$ cat src/rtl/xbus_pkg.sv
// Shared types and encodings for the external byte-bus controller and its
// wait counter.
package xbus_pkg;

    typedef enum logic [2:0] {
        ST_IDLE,
        ST_SETUP,
        ST_ACTIVE,
        ST_HOLD,
        ST_TURN
    } xbus_state_t;

    localparam logic DIR_A2B   = 1'b1;
    localparam logic DIR_B2A   = 1'b0;
    localparam logic SIZE_BYTE = 1'b0;
    localparam logic SIZE_WORD = 1'b1;

    // Wide enough for the largest ACTIVE extension (15) and TURN length (7).
    localparam int CTR_W = 4;

endpackage

$ cat src/rtl/xbus_wait_ctr.sv
// Loadable down-counter that times the ACTIVE and TURN phases; it saturates
// at zero so the controller can sit in a phase while zero stays asserted.
module xbus_wait_ctr
    import xbus_pkg::*;
(
    input  logic             clk,
    input  logic             rst,
    input  logic             load,
    input  logic [CTR_W-1:0] value,
    output logic             zero
);

    logic [CTR_W-1:0] count;

    always_ff @(posedge clk or posedge rst) begin
        if (rst) begin
            count <= '0;
        end else if (load) begin
            count <= value;
        end else if (count != '0) begin
            count <= count - 1'b1;
        end
    end

    assign zero = (count == '0);

endmodule

$ cat src/rtl/xbus_ctrl.sv
// Sequences CPU byte/word accesses onto an 8-bit external bus through one
// SN74LVC245 transceiver (A = local side, B = memory side).
module xbus_ctrl
    import xbus_pkg::*;
#(
    parameter int WAIT_CYCLES = 1,
    parameter int TURN_CYCLES = 1
) (
    input  logic        clk,
    input  logic        rst,
    input  logic        req,
    input  logic        we,
    input  logic        size,
    input  logic [15:0] addr,
    input  logic [15:0] wdata,
    output logic [15:0] rdata,
    output logic        ack,
    output logic        busy,
    output logic [15:0] ext_addr,
    output logic        ext_rd_n,
    output logic        ext_wr_n,
    input  logic        ext_wait,
    output logic        xcvr_dir,
    output logic        xcvr_oe_n,
    output logic [7:0]  xcvr_a_out,
    output logic        xcvr_a_drv,
    input  logic [7:0]  xcvr_a_in,
    output xbus_state_t dbg_state
);

    // Handshake: req is sampled only while busy is low; that edge accepts the
    // access. ack pulses for exactly one cycle when the last byte finishes.
    xbus_state_t      state, state_nx;
    logic             we_q, size_q, idx;
    logic [15:0]      wdata_q;
    logic             ctr_load, ctr_zero;
    logic [CTR_W-1:0] ctr_value;
    logic             accept, active_done, turn_done, last_byte;

    xbus_wait_ctr u_ctr (
        .clk   (clk),
        .rst   (rst),
        .load  (ctr_load),
        .value (ctr_value),
        .zero  (ctr_zero)
    );

    assign last_byte = (size_q == SIZE_BYTE) || idx;

    always_comb begin
        state_nx    = state;
        ctr_load    = 1'b0;
        ctr_value   = '0;
        accept      = 1'b0;
        active_done = 1'b0;
        turn_done   = 1'b0;
        unique case (state)
            ST_IDLE: begin
                if (req) begin
                    accept   = 1'b1;
                    state_nx = ST_SETUP;
                end
            end
            ST_SETUP: begin
                ctr_load  = 1'b1;
                ctr_value = CTR_W'(WAIT_CYCLES);
                state_nx  = ST_ACTIVE;
            end
            ST_ACTIVE: begin
                // ext_wait only matters once the programmed wait has run out.
                if (ctr_zero && !ext_wait) begin
                    active_done = 1'b1;
                    state_nx    = ST_HOLD;
                end
            end
            ST_HOLD: begin
                ctr_load  = 1'b1;
                ctr_value = CTR_W'(TURN_CYCLES - 1);
                state_nx  = ST_TURN;
            end
            ST_TURN: begin
                if (ctr_zero) begin
                    turn_done = 1'b1;
                    state_nx  = last_byte ? ST_IDLE : ST_SETUP;
                end
            end
            default: state_nx = ST_IDLE;
        endcase
    end

    always_ff @(posedge clk or posedge rst) begin
        if (rst) begin
            state    <= ST_IDLE;
            we_q     <= 1'b0;
            size_q   <= SIZE_BYTE;
            idx      <= 1'b0;
            wdata_q  <= '0;
            ext_addr <= '0;
            rdata    <= '0;
        end else begin
            state <= state_nx;
            if (accept) begin
                we_q     <= we;
                size_q   <= size;
                wdata_q  <= wdata;
                ext_addr <= addr;
                idx      <= 1'b0;
            end
            if (turn_done && !last_byte) begin
                idx      <= 1'b1;
                ext_addr <= ext_addr + 16'd1;
            end
            if (active_done && !we_q) begin
                if (idx) begin
                    rdata[15:8] <= xcvr_a_in;
                end else begin
                    rdata[7:0] <= xcvr_a_in;
                    if (size_q == SIZE_BYTE) rdata[15:8] <= '0;
                end
            end
        end
    end

    // DIR comes straight from the latched we, so it only moves on acceptance,
    // when OE is already high.
    assign xcvr_dir   = we_q ? DIR_A2B : DIR_B2A;
    assign xcvr_oe_n  = !((state == ST_ACTIVE) || (state == ST_HOLD));
    assign ext_rd_n   = !((state == ST_ACTIVE) && !we_q);
    assign ext_wr_n   = !((state == ST_ACTIVE) && we_q);
    assign xcvr_a_drv = we_q && ((state == ST_SETUP) || (state == ST_ACTIVE) || (state == ST_HOLD));
    assign xcvr_a_out = idx ? wdata_q[15:8] : wdata_q[7:0];
    assign busy       = (state != ST_IDLE);
    assign ack        = turn_done && last_byte;
    assign dbg_state  = state;

endmodule

$ cat config.mk
export PLATFORM = asap7
export DESIGN_NAME = xbus_ctrl
export DESIGN_NICKNAME = d
export VERILOG_FILES = /design/src/rtl/xbus_pkg.sv /design/src/rtl/xbus_wait_ctr.sv /design/src/rtl/xbus_ctrl.sv
export SDC_FILE = /design/constraint.sdc
export NUM_CORES = 1
export LEC_CHECK = 0
export CAP_MARGIN = 20
export CORE_UTILIZATION = 40
export CORNER = TC
export DETAILED_ROUTE_END_ITERATION = 16
export DONT_BUFFER_PORTS = 1
export HOLD_SLACK_MARGIN = 12.0
export SKIP_LAST_GASP = 1
export SLEW_MARGIN = 25
export SYNTH_ARGS = -nofsm -noshare
export SYNTH_HDL_FRONTEND = slang
export SYNTH_SLANG_ARGS = --single-unit
$ cat constraint.sdc
# times in ps, capacitances in fF
create_clock -name clk -period 725 [get_ports clk]
set_clock_uncertainty 15 [all_clocks]
set_input_delay 108.75 -clock clk [delete_from_list [all_inputs] [get_ports clk]]
set_output_delay 108.75 -clock clk [all_outputs]
set_load 10 [all_outputs]
==> results of run 1 <==
==> sequential cells by signal, indices dropped and copies added, names as in the netlist <==
signal,flops
wdata_q,16
idx,1
size_q,1
rdata,16
we_q,1
u_ctr.count,4
dbg_state,3
ext_addr,16
==> cells in the mapped netlist <==
master       count
AO221x1          6
AND4x1           4
AOI21x1          8
XOR2x2           1
OR3x1           11
AO21x1          33
OR2x2            4
AO32x1           8
OR4x2            1
OR4x1            5
AOI211x1         1
OA211x2          1
AND5x1           1
OAI21x1          3
NOR2x1          10
INVx1           50
DFFASRHQNx1     58
NOR2x2           1
XNOR2x1          2
AND2x2          20
BUFx2           13
AND5x2           1
XNOR2x2          2
TIEHIx1          1
AND3x1           8
OA21x2          36
NAND2x1         24
==> cells by family (layout without fill, tap and decap cells) <==
group	Yosys count	count (layout)	synth area share, %
buffers and inverters	63	68	7.082
flip-flops	58	58	49.67
AO/OA/AOI/OAI	96	96	22.46
AND/OR/NAND/NOR	90	90	18.81
XOR/XNOR	5	5	1.877
other	1	58	0.09881
==> area by class of cell <==
class,instances,area (um^2)
Inverter,50,2.202
Tie cell,58,2.537
Sequential cell,58,21.99
Fill cell,554,57.28
Timing Repair Buffer,3,0.6707
Clock inverter,3,0.2479
Clock buffer,12,1.239
Multi-Input combinational cell,191,19.10
Tap cell,76,2.216
==> worst max-delay path by stage <==
stage                                        start       end  slack (ps)  cells after the start
after global routing      dbg_state[1]$_DFFE_PP0P_  ext_wr_n         213                      3
final                     dbg_state[1]$_DFFE_PP0P_  ext_wr_n         230                      3
after floorplan           dbg_state[1]$_DFFE_PP0P_  ext_wr_n         320                      4
after CTS                 dbg_state[1]$_DFFE_PP0P_  ext_wr_n         224                      3
after detailed placement  dbg_state[1]$_DFFE_PP0P_  ext_wr_n         301                      3
after global placement    dbg_state[1]$_DFFE_PP0P_  ext_wr_n         304                      3
==> power by group <==
part	leakage (nW)	switching [mW]	internal, mW	total, mW
Clock	1.75	0.0356	0.0303	0.0659
Combinational	18.3	0.258	0.108	0.366
Sequential	10.4	0.0432	0.160	0.204
==> routing by layer <==
metal,GRT usage [%],vias to the layer above
M1,-,1103
M2,16.05,1621
M3,12.86,182
M4,3.073,69
M5,4.631,4
M6,0,0
M7,0,-
==> metrics by stage <==
step | util (%) | std cells
2_1_floorplan | - | 370
3_5_place_dp | 45.32 | 436
6_report | 46.70 | 451
3_3_place_gp | 44.78 | 434
5_1_grt | 46.70 | 451
4_1_cts | 46.70 | 451
==> reports/summary.json, run 1 <==
{
  "syn_area_um2": 44.27,
  "final.setup.worst_slack_ps": 230.2,
  "die_height_um": 12.52,
  "num_antenna_cells": 0,
  "worst_skew_pair.late_latency_ps": 62,
  "worst_r2r_path_depth": 5,
  "dpl_cell_area_um2": 48.71,
  "m4_wirelength_um": 103,
  "crit-reg2reg-launch": "dbg_state[2]$_DFFE_PP0P_",
  "yosys_register_bits": 58,
  "postSynthCellCount": 313,
  "detailedRoute.firstIterationViolations": 78,
  "synth.yosys.seq_area_share_pct": 49.67,
  "clock_tree_from_tritoncts": "built",
  "max_cap_viol_count": 0,
  "route.detailed.drc": 0,
  "core.rowCount": 38,
  "post_place_worst_slack_ps": 300.6,
  "syn_to_final_growth_pct": 13.41,
  "place.port_buffers": 0,
  "wl_m2_um": 342,
  "boundaryPins": 96,
  "finalWeightedCongestion": 0.5245,
  "power.density_cell_area_nw_per_um2": 12660,
  "timing_max_transition_violations_final": 0,
  "synth.distinct_cells": 27,
  "slowest_stage_delay_cp_ps": 90,
  "globalRouteTotalUtil_pct": 7.321,
  "clock.fmax_mhz": 2021,
  "final_period_util_pct": 68.24,
  "drt_first_pass_iters": 4,
  "timing.slew.headroom_pct": 48.87,
  "cpMaxStageDelayCell": "NAND2x1",
  "finalWorstPathRequiredPeriod_ps": 494.8,
  "m3_length_um": 385,
  "r2r-end": "ext_addr[5]$_DFFE_PP0P_",
  "die_area_um2": 156.7,
  "tritoncts_num_sinks": 58,
  "worst_setup_hold_path_clk_slew_ps": 33,
  "synth_largest_area_cell": "DFFASRHQNx1",
  "start_util_pct": 41.18,
  "hp-class": "input pin to asynchronous set/reset pin",
  "nNetsFinal": 417,
  "layout-drive-gt1-share_pct": 22.93,
  "cts_buffer_depth": 2,
  "final_cell_mix": "DFFASRHQNx1 (58), TIEHIx1 (58), INVx1 (49), OA21x2 (36), AO21x1 (33)",
  "timing.final.hold_violations": 0,
  "worstPathCellList": "INVx1 -> NAND2x1 -> OR3x1",
  "cts.repair_timing.setup_buffer_count": 0,
  "final_routed_wirelength_across_all_metal_layers_um": 917,
  "end_kind": "primary output",
  "grt.overflow.total": 0,
  "synth_top_cells_by_area": "DFFASRHQNx1 (50%), OA21x2 (8.3%), AO21x1 (6.5%)",
  "critical_path.top_delay_family": "simple AND/OR/NAND/NOR gates",
  "core_um2": 107.5,
  "cp_max_fo": 6,
  "critPathArrivalTime_ps": 371,
  "synth_area_per_cell_um2": 0.1414,
  "cts_inserted_buffers": 9,
  "static-leakage-power_nw": 30.40,
  "total_power_uw": 635.7,
  "postCtsResizedCells": 0,
  "peakVddDrop_mv": 4.934,
  "die_outline_width_um": 12.52,
  "postRouteAntennaNets": 0,
  "via_count": 2979,
  "design_area_um2": 50.20,
  "h-tree-depth": 3,
  "finalSetupViolCount": 0,
  "path_buf_inv": 1,
  "r2r_setup_slack_ps": 305,
  "ys_warn_count": 1,
  "path_class": "flip-flop to primary output",
  "grt_max_degree": 37,
  "first_global_vias": 2829,
  "totalNegativeSetupSlack_ps": 0,
  "status": "finished, final reports clean",
  "rsz0062_at_grt": "false",
  "hold_buffers": 0,
  "max_slew.worst_pin.slew_ps": 163.6,
  "vias_per_instance": 6.605,
  "synthDominantCellAreaShare_pct": 49.67,
  "wire_per_inst_um": 2.033,
  "startpoint_type_of_the_worst_setup_path": "flip-flop",
  "detailed_place_hpwl_um": 671.1,
  "grt_pass1_wl_um": 1414,
  "finalHoldWorstSlack_ps": 23.70,
  "cp.required_ps": 601,
  "clk_root_buffer_cell": "BUFx2"
}
No activity file was read; power rests on OpenSTA's default activity.
==> run 2, diff against run 1 <==
- clock period: 725 -> 460 ps (I/O delays scaled with it)
==> run 2 against run 1 <==
Against the previous run:
- sequential share of layout area is 4.3 points lower
- clock power grew 58%
- flip-flop and latch count stayed put
- via count is 13% higher
- power up 67%
- critical path type unchanged
- cell count increased by 18%
==> reports/summary.json, run 2 (same netlist as run 1, synthesis figures left out) <==
{
  "peakVddDrop_mv": 8.261,
  "cell_internal_power_uw": 516.4,
  "dp_cells": 439,
  "totalNegativeSetupSlack_ps": 0,
  "die_area_um2": 156.7,
  "switching_share_pct": 51.25,
  "cts_buffer_depth": 2,
  "postRouteAntennaNets": 0,
  "die_outline_width_um": 12.52,
  "core_um2": 107.5,
  "timing_max_transition_violations_final": 0,
  "worst_skew_pair.late_latency_ps": 63,
  "start_util_pct": 41.18,
  "grt_max_degree": 36,
  "clk_root_buffer_cell": "BUFx2",
  "vias_per_instance": 6.339,
  "timing.slew.headroom_pct": 45.70,
  "detailedRoute.firstIterationViolations": 89,
  "clock.fmax_mhz": 2480,
  "largest_registers": "ext_addr: 16 flops, rdata: 16 flops, wdata_q: 16 flops",
  "share_seq_of_total_power_pct": 29.8,
  "m3_usage_pct": 14.50,
  "combPwrFrac_pct": 60.4,
  "grt_most_used_layer": "M2",
  "cts_inserted_buffers": 9,
  "grt.overflow.total": 0,
  "postCtsResizedCells": 0,
  "cts.repair_timing.setup_buffer_count": 0,
  "total_switching_power_uw": 543.0,
  "core.rowCount": 38,
  "rsz0062_at_grt": "false",
  "hp-class": "input pin to flip-flop",
  "number_of_fillers_in_the_final_layout": 574,
  "grt_pass1_wl_um": 1512,
  "first_global_vias": 3154,
  "stdcell_count": 531,
  "static-leakage-power_nw": 35.66,
  "finalWorstPathRequiredPeriod_ps": 403.3,
  "via_count": 3366,
  "finalWeightedCongestion": 0.5396,
  "total_power_mw": 1.059,
  "startpoint_type_of_the_worst_setup_path": "flip-flop",
  "cp_max_fo": 14,
  "finalHoldWorstSlack_ps": 18.61,
  "max_slew.worst_pin.slew_ps": 173.8,
  "power_frac_clock_pct": 9.8,
  "max_cap_viol_count": 0,
  "syn_to_final_growth_pct": 25.89,
  "power.density_cell_area_nw_per_um2": 19010,
  "worst_setup_hold_path_clk_slew_ps": 28,
  "wire_per_inst_um": 1.829,
  "end_kind": "primary output",
  "grt_use_m2_pct": 17.26,
  "tritoncts_num_sinks": 58,
  "final_cell_mix": "BUFx2 (87), DFFASRHQNx1 (58), TIEHIx1 (58), INVx1 (49), OA21x2 (36)",
  "timing.final.hold_violations": 0,
  "path_class": "flip-flop to primary output",
  "boundaryPins": 96,
  "cp.required_ps": 376,
  "layout-drive-gt1-share_pct": 36.48,
  "status": "finished, final reports clean",
  "clock_tree_from_tritoncts": "built",
  "final_period_util_pct": 87.66,
  "die_height_um": 12.52,
  "globalRouteTotalUtil_pct": 7.754,
  "grt_util_m4_pct": 3.516,
  "critPathArrivalTime_ps": 319,
  "place.port_buffers": 0,
  "nNetsFinal": 498,
  "num_antenna_cells": 0,
  "layout_commonest_cell": "BUFx2",
  "h-tree-depth": 3,
  "detailed_place_hpwl_um": 674.6,
  "finalSetupViolCount": 0,
  "route.detailed.drc": 0,
  "drt_first_pass_iters": 3,
  "final_routed_wirelength_across_all_metal_layers_um": 971
}
## run 2: worst max-delay path, stage by stage, from the launching register on
cell         delay, ps
DFFASRHQNx1        103
NAND2x1             83
OR3x1               71
## run 2: layout make-up
class	instances	area, um^2	area share (%)
flip-flops and latches	58	21.99	39.46
multi-input cells	191	19.10	34.28
repair buffers	84	6.211	11.15
tie cells	58	2.537	4.553
well taps	76	2.216	3.977
inverters	50	2.202	3.951
clock buffers	13	1.385	2.486
clock inverters	1	0.08748	0.1570
## run 2: timing repair
item / in CTS / in global routing
hold buffers: 75 / 3
endpoints found under the setup margin: 0 / 0
hold endpoints to repair: 82 / 3
## run 2: worst paths after layout
kind,depth (start not counted),slack (ps),end,from
min in group asynchronous,2,20,rdata[13]$_DFFE_PP0P_,rst
setup / recovery,2,57,ext_wr_n,dbg_state[2]$_DFFE_PP0P_
hold reg to reg,1,56,dbg_state[2]$_DFFE_PP0P_,dbg_state[0]$_DFFE_PP0P_
setup reg to reg,5,69,wdata_q[9]$_DFFE_PP0P_,dbg_state[2]$_DFFE_PP0P_
hold / removal,3,19,dbg_state[0]$_DFFE_PP0P_,ext_wait
max in group asynchronous,3,292,wdata_q[10]$_DFFE_PP0P_,rst
## run 2: metal layers
layer  up-vias  wire length (um)
M2        1812               364
M5           0                55
M1        1263                 -
M3         221               448
M4          70               102
M6           0                 0
M7           -                 0
## run 2: stage by stage
| step | area (um^2) | utilization [%] | worst slack [ps] |
|---|---|---|---|
| floorplan | 46.76 | - | 94.91 |
| global placement | 48.57 | 45.18 | 101.6 |
| detailed placement | 48.57 | 45.18 | 98.15 |
| CTS | 55.51 | 51.64 | 51.95 |
| global route | 55.72 | 51.84 | 43.29 |
| finish | 55.72 | 51.84 | 56.74 |
## run 2: power by group through the flow
stage	clock [mW]	combinational (mW)	sequential, mW
after floorplan	0	0.567	0.306
after global placement	0	0.588	0.320
after detailed placement	0	0.592	0.320
after CTS	0.106	0.640	0.316
after global routing	0.111	0.662	0.321
final	0.104	0.640	0.316
